==> src/rtl/ser_pkg.sv <==
// Shared definitions for the serial transmitter: state encoding and counter sizing.
// The gap counter is 4 bits wide, so GAP may be at most 15.
package ser_pkg;

  typedef enum logic [1:0] {
    ST_IDLE  = 2'd0,
    ST_SHIFT = 2'd1,
    ST_PAR   = 2'd2,
    ST_GAP   = 2'd3
  } state_t;

  localparam int GAP_CW = 4;

  function automatic int cnt_w(input int bw);
    return $clog2(bw + 1);
  endfunction

endpackage

==> src/rtl/ser_tx_if.sv <==
// Word handshake in, serial lane out. The master side supplies words; the slave
// side is the transmitter.
interface ser_tx_if #(parameter int BW = 8) ();

  logic [BW-1:0] di;
  logic          di_valid;
  logic          di_ready;
  logic          so;
  logic          so_frame;
  logic          so_start;
  logic          busy;

  modport master (output di, di_valid, input di_ready, so, so_frame, so_start, busy);
  modport slave  (input di, di_valid, output di_ready, so, so_frame, so_start, busy);

endinterface

==> src/rtl/ser_shreg.sv <==
// Load/shift register with a registered serial output; q is 0 on any cycle with
// no load or shift. A fill bit enters at the tail on every load or shift.
module ser_shreg
  import ser_pkg::*;
#(
  parameter int BW        = 8,
  parameter bit MSB_FIRST = 1'b1
) (
  input  logic          clk,
  input  logic          rst,
  input  logic          load,
  input  logic          shift,
  input  logic [BW-1:0] d,
  input  logic          fill,
  output logic          q
);

  logic [BW-1:0] sr;
  logic [BW-1:0] src;
  logic [BW-1:0] nxt;
  logic [BW:0]   ext;
  logic          head;

  always_comb begin
    src  = load ? d : sr;
    head = MSB_FIRST ? src[BW-1] : src[0];
    ext  = '0;
    nxt  = '0;
    if (MSB_FIRST) begin
      ext = {src, fill};
      nxt = ext[BW-1:0];
    end else begin
      ext = {fill, src};
      nxt = ext[BW:1];
    end
  end

  always_ff @(posedge clk) begin
    if (rst) begin
      sr <= '0;
      q  <= 1'b0;
    end else if (load || shift) begin
      sr <= nxt;
      q  <= head;
    end else begin
      q  <= 1'b0;
    end
  end

endmodule

==> src/rtl/ser_tx.sv <==
// Parallel-to-serial transmitter: word accepted at edge N shows its first bit the next
// cycle; di_ready only in IDLE or on the last frame bit when GAP=0. SER_TX_PARITY_EN adds an even-parity bit.
module ser_tx
  import ser_pkg::*;
#(
  parameter int BW        = 8,
  parameter bit MSB_FIRST = 1'b1,
  parameter int GAP       = 0
) (
  input  logic   clk,
  input  logic   rst,
  ser_tx_if.slave bus
);

  localparam int              CW   = cnt_w(BW);
  localparam logic [CW-1:0]   LAST = CW'(BW - 1);
  // The IDLE cycle that accepts the next word is itself one of the GAP idle lane cycles.
  localparam state_t              POST      = (GAP > 1) ? ST_GAP : ST_IDLE;
  localparam logic [GAP_CW-1:0]   GAP_INIT  = (GAP > 1) ? GAP_CW'(GAP - 2) : '0;

  state_t              state;
  logic [CW-1:0]       cnt;
  logic [GAP_CW-1:0]   gcnt;
  logic                frame_q;
  logic                start_q;
  logic                so_q;
  logic                last_bit;
  logic                fin;
  logic                ready;
  logic                accept;
  logic                shift;
  logic                fill;

  always_comb begin
    last_bit = (state == ST_SHIFT) && (cnt == LAST);
`ifdef SER_TX_PARITY_EN
    // Parity rides in the shift register's tail, computed from the word at load.
    fin   = (state == ST_PAR);
    shift = (state == ST_SHIFT);
    fill  = ^bus.di;
`else
    fin   = last_bit;
    shift = (state == ST_SHIFT) && !last_bit;
    fill  = 1'b0;
`endif
    ready  = !rst && ((state == ST_IDLE) || (fin && (GAP == 0)));
    accept = ready && bus.di_valid;
  end

  ser_shreg #(.BW(BW), .MSB_FIRST(MSB_FIRST)) u_shreg (
    .clk   (clk),
    .rst   (rst),
    .load  (accept),
    .shift (shift),
    .d     (bus.di),
    .fill  (fill),
    .q     (so_q)
  );

  always_ff @(posedge clk) begin
    if (rst) begin
      state   <= ST_IDLE;
      cnt     <= '0;
      gcnt    <= '0;
      frame_q <= 1'b0;
      start_q <= 1'b0;
    end else begin
      start_q <= accept;
      frame_q <= accept;
      if (accept) begin
        state <= ST_SHIFT;
        cnt   <= '0;
      end else begin
        case (state)
          ST_SHIFT: begin
            if (!last_bit) begin
              cnt     <= cnt + 1'b1;
              frame_q <= 1'b1;
            end else begin
`ifdef SER_TX_PARITY_EN
              state   <= ST_PAR;
              frame_q <= 1'b1;
`else
              state   <= POST;
              gcnt    <= GAP_INIT;
`endif
            end
          end
          ST_PAR: begin
            state <= POST;
            gcnt  <= GAP_INIT;
          end
          ST_GAP: begin
            if (gcnt == '0) state <= ST_IDLE;
            else            gcnt  <= gcnt - 1'b1;
          end
          default: state <= ST_IDLE;
        endcase
      end
    end
  end

  assign bus.so       = so_q;
  assign bus.so_frame = frame_q;
  assign bus.so_start = start_q;
  assign bus.busy     = (state != ST_IDLE);
  assign bus.di_ready = ready;

endmodule

==> src/flat_wrapper.sv <==
// flat-port wrapper written by rule: the top's interface ports become plain ports
module ser_tx_flat import ser_pkg::*;
#(
  parameter int BW        = 8,
  parameter bit MSB_FIRST = 1'b1,
  parameter int GAP       = 0
)
  (clk, rst, bus_di, bus_di_valid, bus_di_ready, bus_so, bus_so_frame, bus_so_start, bus_busy);
  ser_tx_if #(.BW(BW)) bus_i ();
  input  logic clk;
  input  logic rst;
  input wire logic [$bits(bus_i.di)-1:0] bus_di;
  input wire logic [$bits(bus_i.di_valid)-1:0] bus_di_valid;
  output wire logic [$bits(bus_i.di_ready)-1:0] bus_di_ready;
  output wire logic [$bits(bus_i.so)-1:0] bus_so;
  output wire logic [$bits(bus_i.so_frame)-1:0] bus_so_frame;
  output wire logic [$bits(bus_i.so_start)-1:0] bus_so_start;
  output wire logic [$bits(bus_i.busy)-1:0] bus_busy;
  assign bus_i.di = bus_di;
  assign bus_i.di_valid = bus_di_valid;
  assign bus_di_ready = bus_i.di_ready;
  assign bus_so = bus_i.so;
  assign bus_so_frame = bus_i.so_frame;
  assign bus_so_start = bus_i.so_start;
  assign bus_busy = bus_i.busy;
  ser_tx #(.BW(BW), .MSB_FIRST(MSB_FIRST), .GAP(GAP)) u_core (.clk(clk), .rst(rst), .bus(bus_i));
endmodule
==> config.mk <==
export PLATFORM = ihp-sg13g2
export DESIGN_NAME = ser_tx_flat
export DESIGN_NICKNAME = d
export VERILOG_FILES = /design/src/rtl/ser_pkg.sv /design/src/rtl/ser_tx_if.sv /design/src/rtl/ser_shreg.sv /design/src/rtl/ser_tx.sv /design/src/flat_wrapper.sv
export SDC_FILE = /design/constraint.sdc
export NUM_CORES = 1
export LEC_CHECK = 0
export BUFFER_PORTS_ARGS = -buffer_cell sg13g2_buf_2
export CAP_MARGIN = 15
export CELL_PAD_IN_SITES_DETAIL_PLACEMENT = 0
export CELL_PAD_IN_SITES_GLOBAL_PLACEMENT = 1
export CORE_AREA = 20 20 83 86
export DETAILED_ROUTE_END_ITERATION = 16
export DIE_AREA = 0 0 103 106
export PLACE_DENSITY = 0.79
export SLEW_MARGIN = 40
export SYNTH_ARGS = -nofsm -noshare
export SYNTH_HDL_FRONTEND = slang
export SYNTH_SLANG_ARGS = --single-unit
==> constraint.sdc <==
create_clock -name clk -period 0.8 [get_ports clk]
set_input_delay 0.04 -clock clk [delete_from_list [all_inputs] [get_ports clk]]
set_output_delay 0.04 -clock clk [all_outputs]
set_load 0.005 [all_outputs]
==> results of run 1 <==
==> layout make-up <==
cell class	instances	area, um^2	share of cell area
inverter	4	21.77	0.01142
sequential	15	738.5	0.3873
multi-input combinational	65	671.3	0.3520
timing repair buffer	31	315.7	0.1656
tie	15	108.9	0.05709
clock inverter	1	5.443	0.002854
clock buffer	5	45.36	0.02379
==> critical path, delay by kind of cell, from the launching register on <==
family,cells,cell delay [ps]
DFF,1,200
and+or+nand+nor,1,90
AOI/OAI and AO/OA,1,110
muxes,1,160
buffers and inverters,1,120
==> cells by family after synthesis <==
group	synth area share
DFF	0.4765
other	0.004706
buffers and inverters	0.08589
muxes	0.08236
and+or+nand+nor	0.2271
AOI/OAI and AO/OA	0.1141
xor gates and xnor gates	0.009412
==> metrics by stage <==
step / worst slack, ps / area [um^2] / utilization
CTS: 3.686 / 1863 / 0.4938
floorplan: 42.10 / 1644 / -
global route: -60.79 / 1907 / 0.5053
global placement: 44.73 / 1791 / 0.4745
detailed placement: 9.215 / 1791 / 0.4745
finish: 0.3438 / 1907 / 0.5053
==> registers in the layout, indices dropped and copies added, names as in the netlist <==
name	cells
u_core.cnt	4
u_core.bus.so_frame	1
u_core.u_shreg.q	1
u_core.bus.so_start	1
u_core.u_shreg.sr	7
u_core.state	1
==> how the worst max path moves through the flow <==
stage | from | endpoint | slack (ps) | cells past startpoint
final | u_core.cnt[1]$_SDFFE_PP0P_ | u_core.u_shreg.q$_SDFF_PP0_ | 0.3 | 4
after global routing | u_core.cnt[0]$_SDFFE_PP0P_ | bus_di_ready | -60 | 4
after CTS | u_core.state[0]$_SDFFE_PP0P_ | bus_busy | 4 | 3
after detailed placement | u_core.state[0]$_SDFFE_PP0P_ | u_core.u_shreg.sr[2]$_SDFFE_PP0P_ | 9 | 4
after global placement | u_core.cnt[2]$_SDFFE_PP0P_ | u_core.u_shreg.sr[5]$_SDFFE_PP0P_ | 40 | 4
after floorplan | u_core.state[0]$_SDFFE_PP0P_ | u_core.u_shreg.sr[4]$_SDFFE_PP0P_ | 40 | 5
==> per-layer routing <==
metal   routed length [um]  share of wire  up-vias
Metal2                1454           0.54      294
Metal5                   0              0        -
Metal3                1139           0.43       14
Metal1                   -              -      387
Metal4                  84          0.031        0
==> report_power, final <==
group	internal, mW	total [mW]	switching [mW]
Combinational	0.0933	0.171	0.0774
Clock	0.127	0.296	0.169
Sequential	1.05	1.06	0.0101
==> synth_stat cells, types with 3 or more instances <==
cell type and number:
dfrbpq_1 15, a21oi_1 12, nand2_1 8, nand2b_1 8, nor2b_1 8, mux2_1 7, inv_1 4, nor3_1 4
and2_1 3, buf_8 3
==> timing repair <==
action,4_1_cts,5_1_grt
pin swaps,2,6
gates resized for setup,3,6
setup endpoints to repair,2,13
setup buffers,2,1
==> results.py, run 1 <==
metrics = {
    "outcome": {
        "status": "finished clean",
    },
    "hold_path": {
        "hold_start": "rst",
        "hp-class": "in2reg",
        "min_to": "u_core.cnt[2]$_SDFFE_PP0P_",
        "hold_path_depth": 2,
    },
    "die": {
        "die_y_um": 106,
        "rows": 16,
        "coreArea_um2": 3774,
        "die_area_um2": 10920,
        "die_w_um": 103,
        "pin_count": 16,
        "initial_core_util": 0.4087,
        "taps": 0,
    },
    "setup_path": {
        "worstPathCellList": "and2_1 > a21oi_2 > buf_1 > mux2_1",
        "cp-end-kind": "flop",
        "critPathSlowestCell": "dfrbpq_2",
        "reg2reg_to": "u_core.u_shreg.q$_SDFF_PP0_",
        "regToRegSetupSlack_ps": 0.3,
        "start_kind": "flop",
        "max_stage_delay_ps": 200,
        "reg2reg_from": "u_core.cnt[1]$_SDFFE_PP0P_",
        "path_max_fanout": 3,
        "crit_required_ps": 870,
        "reg2regPathDepth": 4,
        "crit_type": "reg2reg",
        "critPathArrivalTime_ps": 870,
    },
    "grt": {
        "antenna_found_initial": 0,
        "metal3_usage": 0.05925,
        "grt_pass1_vias": 721,
        "top_usage_layer": "Metal2",
        "grt_max_degree": 9,
        "grt_pass1_wl_um": 4298,
        "grt_use_metal4": 0,
        "grt_overflow_total": 0,
        "metal2_usage": 0.09655,
        "grtUsageTotal": 0.03757,
    },
    "timing": {
        "timing.final.crit_share": 0.9996,
        "finClkSkew_ps": 9.400,
        "setup-tns-final_ps": 0,
        "setup_viol": 0,
        "max_slew_margin": 0.9379,
        "max_freq_mhz": 1251,
        "drv_fanout": 0,
        "drv_slew": 0,
        "layout_min_cycle_time_ps": 799.7,
        "finalHoldViolCount": 0,
        "grt_setup_unrepaired": "yes",
        "fin_worst_hold_slack_ps": 18.87,
        "tightest_slew_ps": 155.8,
    },
    "logic_synthesis": {
        "ys_seq_area_frac": 0.4765,
        "yosys.cell_types.count": 25,
        "synth.top_cells.by_area": "dfrbpq_1 48%, mux2_1 8.2%, a21oi_1 7.1%",
        "synth_top_area_cell": "dfrbpq_1",
        "netlist.area_leader.share": 0.4765,
        "avgSynthCellArea_um2": 16.76,
        "syn-cell-area_um2": 1542,
        "synth_top_flop_cell": "dfrbpq_1",
        "netlist_instances": 92,
        "ys_warn_count": 1,
        "synth.ff_latch_count": 15,
    },
    "clocking": {
        "clockBufferDepth": 2,
        "clock_tree.root_cell": "buf_2",
        "clk_pin_slew_ps": 50,
        "cts_buffers": 5,
        "cts_hold_buf": 0,
        "clkLatencyLatePin_ps": 180,
        "htree_levels": 2,
        "cts_tree": "built",
        "clock-sinks": 15,
    },
    "final_layout": {
        "nFillCells": 228,
        "drive_gt1_frac": 0.2426,
        "final_cell_mix": "24 x buf_2, 15 x tiehi, 13 x dfrbpq_1, 12 x a21oi_1",
        "final_nets": 148,
        "n_antenna_cell": 0,
        "stdcell_count": 136,
        "layout_commonest_cell": "buf_2",
        "areaGrowthSynthToFinish_pct": 23.65,
    },
    "pwr": {
        "worst_ir_drop_vdd_v": 0.006132,
        "p_leak_nw": 124.6,
        "pwr_density_cell_nw_per_um2": 802.4,
        "power_mw": 1.530,
    },
    "place": {
        "place_congestion": 0.5016,
        "dp_cells": 127,
        "portBuffers": 15,
        "dp_hpwl_um": 2106,
    },
    "routing": {
        "wl_per_cell_um": 19.69,
        "dr.first_iter.drc_count": 33,
        "dr.pass1.iters": 4,
        "drt-total-wl_um": 2678,
        "vias": 695,
        "via_per_inst": 5.110,
        "detail-route-antenna-nets": 0,
        "route.detailed.drc": 0,
    },
    "job": {
        "cap_viol_max_count": 0,
    },
}
No activity file was read; power rests on OpenSTA's default activity.
==> run 2, diff against run 1 <==
--- a/config.mk
+++ b/config.mk
@@ -13,6 +13,7 @@
 export DETAILED_ROUTE_END_ITERATION = 16
 export DIE_AREA = 0 0 103 106
 export PLACE_DENSITY = 0.79
+export REMOVE_ABC_BUFFERS = 1
 export SLEW_MARGIN = 40
 export SYNTH_ARGS = -nofsm -noshare
 export SYNTH_HDL_FRONTEND = slang
==> results.py, run 2 (synthesized netlist as in run 1, its figures left out) <==
metrics = {
    "clocking": {
        "clock_tree.root_cell": "buf_2",
        "htree_levels": 2,
        "clockBufferDepth": 2,
        "cts_tree": "built",
        "clk_pin_slew_ps": 50,
        "cts_buffers": 5,
        "clkLatencyLatePin_ps": 180,
        "clock-sinks": 15,
    },
    "routing": {
        "drt-total-wl_um": 2499,
        "via_per_inst": 4.935,
        "route.detailed.drc": 0,
        "dr.first_iter.drc_count": 21,
        "dr.pass1.iters": 4,
        "vias": 686,
        "detail-route-antenna-nets": 0,
        "wl_per_cell_um": 17.98,
    },
    "place": {
        "pre_cts_ws_ps": 1.828,
        "portBuffers": 15,
        "place_congestion": 0.4746,
        "dp_hpwl_um": 1995,
    },
    "final_layout": {
        "final_cell_mix": "25 x buf_2, 15 x tiehi, 14 x dfrbpq_1, 12 x a21oi_1, 12 x buf_1",
        "top_register": "u_core.u_shreg.sr",
        "layout_commonest_cell": "buf_2",
        "utilization": 0.5053,
        "reg_top3": "u_core.u_shreg.sr (7), u_core.cnt (4)",
        "areaGrowthSynthToFinish_pct": 23.65,
        "n_antenna_cell": 0,
        "drive_gt1_frac": 0.2302,
        "final_nets": 151,
        "largest_reg_flops": 7,
    },
    "timing": {
        "finalHoldViolCount": 0,
        "fin_ws_ps": -8.519,
        "setup-tns-final_ps": -8.519,
        "layout_min_cycle_time_ps": 808.5,
        "drv_slew": 0,
        "setup_viol": 1,
        "drv_fanout": 0,
        "max_freq_mhz": 1237,
        "tightest_slew_ps": 149.9,
        "finClkSkew_ps": 5.073,
        "timing.final.crit_share": 1.011,
        "max_slew_margin": 0.9402,
        "grt_setup_unrepaired": "yes",
    },
    "die": {
        "pin_count": 16,
        "die_w_um": 103,
        "rows": 16,
        "coreArea_um2": 3774,
        "die_y_um": 106,
        "taps": 0,
        "initial_core_util": 0.4087,
        "die_area_um2": 10920,
    },
    "setup_path": {
        "start_kind": "flop",
        "path_max_fanout": 5,
        "crit_required_ps": 760,
        "critPathArrivalTime_ps": 770,
        "crit_type": "reg2out",
        "cp-end-kind": "output pin",
    },
    "grt": {
        "grt_pass1_wl_um": 4226,
        "grt_max_degree": 9,
        "grt_overflow_total": 0,
        "grtUsageTotal": 0.03641,
        "antenna_found_initial": 0,
        "grt_pass1_vias": 740,
    },
    "pwr": {
        "worst_ir_drop_vdd_v": 0.007218,
        "p_leak_nw": 123.2,
        "pwr_density_cell_nw_per_um2": 800.0,
    },
    "hold_path": {
        "hp-class": "in2reg",
    },
    "outcome": {
        "status": "finished with violations",
        "failed_checks": "setup timing",
    },
    "job": {
        "cap_viol_max_count": 0,
    },
}
==> run 2: where the power goes <==
group          switching (mW)  internal, mW
registers             0.00984          1.05
logic                  0.0768        0.0978
clock network           0.160         0.127
==> run 2: critical path: stages, from the launching register on <==
cell      delay [ps]
dfrbpq_1         190
nor2b_2          110
a21oi_2           80
buf_8             90
nor2_2            40
buf_2             80
==> run 2: metal layers <==
layer	track usage	wire length, um	vias to the layer above
Metal4	0	60	0
Metal2	0.09563	1389	278
Metal1	-	-	395
Metal3	0.05596	1049	13
Metal5	0	0	-
==> run 2: cell type report <==
type | instances | area, um^2
fill | 233 | 1867
sequential | 15 | 736.6
tie | 15 | 108.9
multi-input combinational | 65 | 671.3
clock inverter | 1 | 5.443
timing repair buffer | 34 | 315.7
clock buffer | 5 | 45.36
inverter | 4 | 23.59
==> run 2: what timing repair did <==
| action | CTS | global route |
|---|---|---|
| resized for setup | 3 | 4 |
| hold buffers | 0 | 0 |
| gates cloned | 0 | 0 |
| setup buffers | 5 | 1 |
| setup endpoints to repair | 3 | 13 |
| pin swaps | 3 | 3 |
==> run 2: path summary, 6_finish.rpt <==
kind / start / cells after the start / endpoint / slack (ps)
setup reg to reg: u_core.cnt[0]$_SDFFE_PP0P_ / 5 / u_core.u_shreg.sr[4]$_SDFFE_PP0P_ / 10
hold reg to reg: u_core.u_shreg.sr[1]$_SDFFE_PP0P_ / 2 / u_core.u_shreg.sr[1]$_SDFFE_PP0P_ / 310
hold / removal: rst / 2 / u_core.u_shreg.sr[1]$_SDFFE_PP0P_ / 40
setup / recovery: u_core.cnt[0]$_SDFFE_PP0P_ / 5 / bus_di_ready / -9
==> run 2: per-stage QoR <==
stage	cells	hold slack, ps	power, mW	cell area (um^2)
2_1_floorplan	99	92.72	1.159	1533
3_3_place_gp	127	242.9	1.232	1782
3_5_place_dp	127	240.2	1.234	1782
4_1_cts	138	45.55	1.535	1892
5_1_grt	139	39.63	1.600	1907
6_report	139	43.36	1.526	1907
==> run 3, diff against run 2 <==
--- a/config.mk
+++ b/config.mk
@@ -5,6 +5,7 @@
 export SDC_FILE = /design/constraint.sdc
 export NUM_CORES = 1
 export LEC_CHECK = 0
+export ABC_AREA = 1
 export BUFFER_PORTS_ARGS = -buffer_cell sg13g2_buf_2
 export CAP_MARGIN = 15
 export CELL_PAD_IN_SITES_DETAIL_PLACEMENT = 0
@@ -12,7 +13,7 @@
 export CORE_AREA = 20 20 83 86
 export DETAILED_ROUTE_END_ITERATION = 16
 export DIE_AREA = 0 0 103 106
-export PLACE_DENSITY = 0.79
+export PLACE_DENSITY = 0.75
 export REMOVE_ABC_BUFFERS = 1
 export SLEW_MARGIN = 40
 export SYNTH_ARGS = -nofsm -noshare
==> results.py, run 3 <==
metrics = {
    "setup_path": {
        "critPathSlowestCell": "dfrbpq_2",
        "max_stage_delay_ps": 200,
        "start_kind": "flop",
        "path_max_fanout": 6,
        "cp-startpoint": "u_core.cnt[1]$_SDFFE_PP0P_",
        "cp-end-kind": "flop",
        "crit_family": "simple AND/OR/NAND/NOR gates",
        "worstPathCellList": "nand2_2 > nor2_2 > nor2b_2 > buf_1 > a21oi_2 > nand2_1 > nor2b_1 > nor2b_1",
        "cp.depth": 8,
        "critPathArrivalTime_ps": 970,
        "critical_path.most_common_cell": "nor2b_1",
        "reg2regPathDepth": 8,
        "reg2reg_from": "u_core.cnt[1]$_SDFFE_PP0P_",
        "crit_buf_inv": 1,
        "crit_type": "reg2reg",
        "crit_required_ps": 870,
    },
    "clocking": {
        "clock-sinks": 15,
        "htree_levels": 2,
        "cts_hold_buf": 0,
        "cts_tree": "built",
        "clock_tree.root_cell": "buf_2",
        "clk_pin_slew_ps": 50,
        "cts_buffers": 5,
        "clockBufferDepth": 2,
        "clkLatencyLatePin_ps": 180,
    },
    "logic_synthesis": {
        "ys_seq_area_frac": 0.5226,
        "netlist_instances": 92,
        "synth_top_flop_cell": "dfrbpq_1",
        "synth.ff_latch_count": 15,
        "ys_warn_count": 1,
        "syn-cell-area_um2": 1406,
        "avgSynthCellArea_um2": 15.28,
        "synth.top_cells.by_area": "dfrbpq_1 52%, nand2_1 13%, nor2b_1 6.5%",
        "yosys.cell_types.count": 22,
        "netlist.area_leader.share": 0.5226,
        "synth_top_area_cell": "dfrbpq_1",
        "synth_top_cells_by_count": "25 x nand2_1, 15 x dfrbpq_1, 10 x nor2b_1, 9 x inv_1",
        "synth_most_common_cell": "nand2_1",
    },
    "timing": {
        "max_slew_margin": 0.9300,
        "fin_ws_ps": -99.33,
        "finalHoldViolCount": 0,
        "fin_worst_hold_slack_ps": 41.70,
        "grt_setup_unrepaired": "yes",
        "setup_viol": 16,
        "drv_fanout": 0,
        "layout_min_cycle_time_ps": 899.3,
        "tightest_slew_ps": 175.6,
        "setup-tns-final_ps": -1186,
        "finClkSkew_ps": 6.693,
        "timing.final.crit_share": 1.124,
        "max_freq_mhz": 1112,
        "drv_slew": 0,
    },
    "die": {
        "initial_core_util": 0.3726,
        "die_area_um2": 10920,
        "pin_count": 16,
        "die_y_um": 106,
        "coreArea_um2": 3774,
        "rows": 16,
        "taps": 0,
        "die_w_um": 103,
    },
    "final_layout": {
        "n_antenna_cell": 0,
        "final_nets": 158,
        "top_register": "u_core.u_shreg.sr",
        "drive_gt1_frac": 0.2877,
        "reg_top3": "u_core.u_shreg.sr (7), u_core.cnt (4)",
        "post-route-cell-area_um2": 1863,
        "areaGrowthSynthToFinish_pct": 32.52,
        "final_cell_mix": "24 x nand2_1, 24 x buf_2, 17 x buf_1, 15 x tiehi, 11 x dfrbpq_1",
        "largest_reg_flops": 7,
        "nFillCells": 247,
    },
    "routing": {
        "dr.pass1.iters": 4,
        "route.detailed.drc": 0,
        "vias": 671,
        "drt-total-wl_um": 2504,
        "detail-route-antenna-nets": 0,
        "via_per_inst": 4.596,
        "wl_per_cell_um": 17.15,
        "dr.first_iter.drc_count": 30,
    },
    "place": {
        "dp_hpwl_um": 1964,
        "portBuffers": 15,
        "placed_cell_area_um2": 1727,
        "place_congestion": 0.4891,
    },
    "hold_path": {
        "hold_start": "bus_di[7]",
        "hold_path_depth": 3,
        "hp-class": "in2reg",
    },
    "grt": {
        "grt_overflow_total": 0,
        "antenna_found_initial": 0,
        "grt_pass1_vias": 718,
        "grt_max_degree": 8,
        "grtUsageTotal": 0.03497,
        "grt_pass1_wl_um": 4140,
    },
    "outcome": {
        "failed_checks": "setup timing",
        "status": "finished with violations",
    },
    "pwr": {
        "pwr_density_cell_nw_per_um2": 804.3,
        "power_mw": 1.499,
        "worst_ir_drop_vdd_v": 0.008689,
        "p_leak_nw": 123.2,
    },
    "job": {
        "cap_viol_max_count": 0,
    },
}
-- run 3: metrics by stage --
step / setup WS (ps) / utilization / instances
global route: -183.6 / 0.4938 / 146
CTS: -100.2 / 0.4913 / 146
global placement: -82.64 / 0.4577 / 133
finish: -99.33 / 0.4938 / 146
floorplan: -52.33 / - / 103
detailed placement: -117.7 / 0.4577 / 133
-- run 3: cell families (layout without fill, tap and decap cells) --
group                  count (synthesis)  in the layout  share of synthesized area
AND/OR/NAND/NOR                       57             57                     0.3484
XOR/XNOR                               1              1                    0.01032
AO/OA/AOI/OAI                          5              5                    0.03739
buffers and inverters                 13             53                    0.07613
flip-flops                            15             15                     0.5226
other                                  1             15                   0.005161
-- run 3: what timing repair did --
action / in CTS / in global routing
setup buffers: 7 / 1
resized for setup: 7 / 4
setup endpoints to repair: 15 / 16
pin swaps: 3 / 2
-- run 3: power by group --
group          internal (mW)  total [mW]  switching (mW)
logic                 0.0691       0.145          0.0762
clock network          0.127       0.295           0.168
registers               1.05        1.06         0.00902
total                   1.25        1.50           0.253
-- run 3: final timing paths --
check,end,slack [ps]
max reg2reg,u_core.u_shreg.sr[6]$_SDFFE_PP0P_,-100
min reg2reg,u_core.u_shreg.sr[7]$_SDFFE_PP0P_,300
max,u_core.u_shreg.sr[6]$_SDFFE_PP0P_,-100
min,u_core.u_shreg.q$_SDFF_PP0_,40
-- run 3: tightest hold or removal path, cell delays in order --
cell and delay (ps):
buf_2 60, nand2_1 40, a21oi_2 50
-- run 3: layer usage --
metal   routed length (um)  track usage  vias to the layer above
Metal1                   -            -                      394
Metal2                1562      0.09379                      277
Metal3                 942      0.05234                        0
Metal4                   0            0                        0
Metal5                   0            0                        -
-- run 3: area by class of cell --
type / count / area (um^2) / area share
Clock buffer: 5 / 45.36 / 0.02434
Inverter: 10 / 61.69 / 0.03311
Multi-Input combinational cell: 63 / 580.6 / 0.3116
Tie cell: 15 / 108.9 / 0.05842
Sequential cell: 15 / 742.1 / 0.3982
Clock inverter: 1 / 5.443 / 0.002921
Timing Repair Buffer: 37 / 319.3 / 0.1714
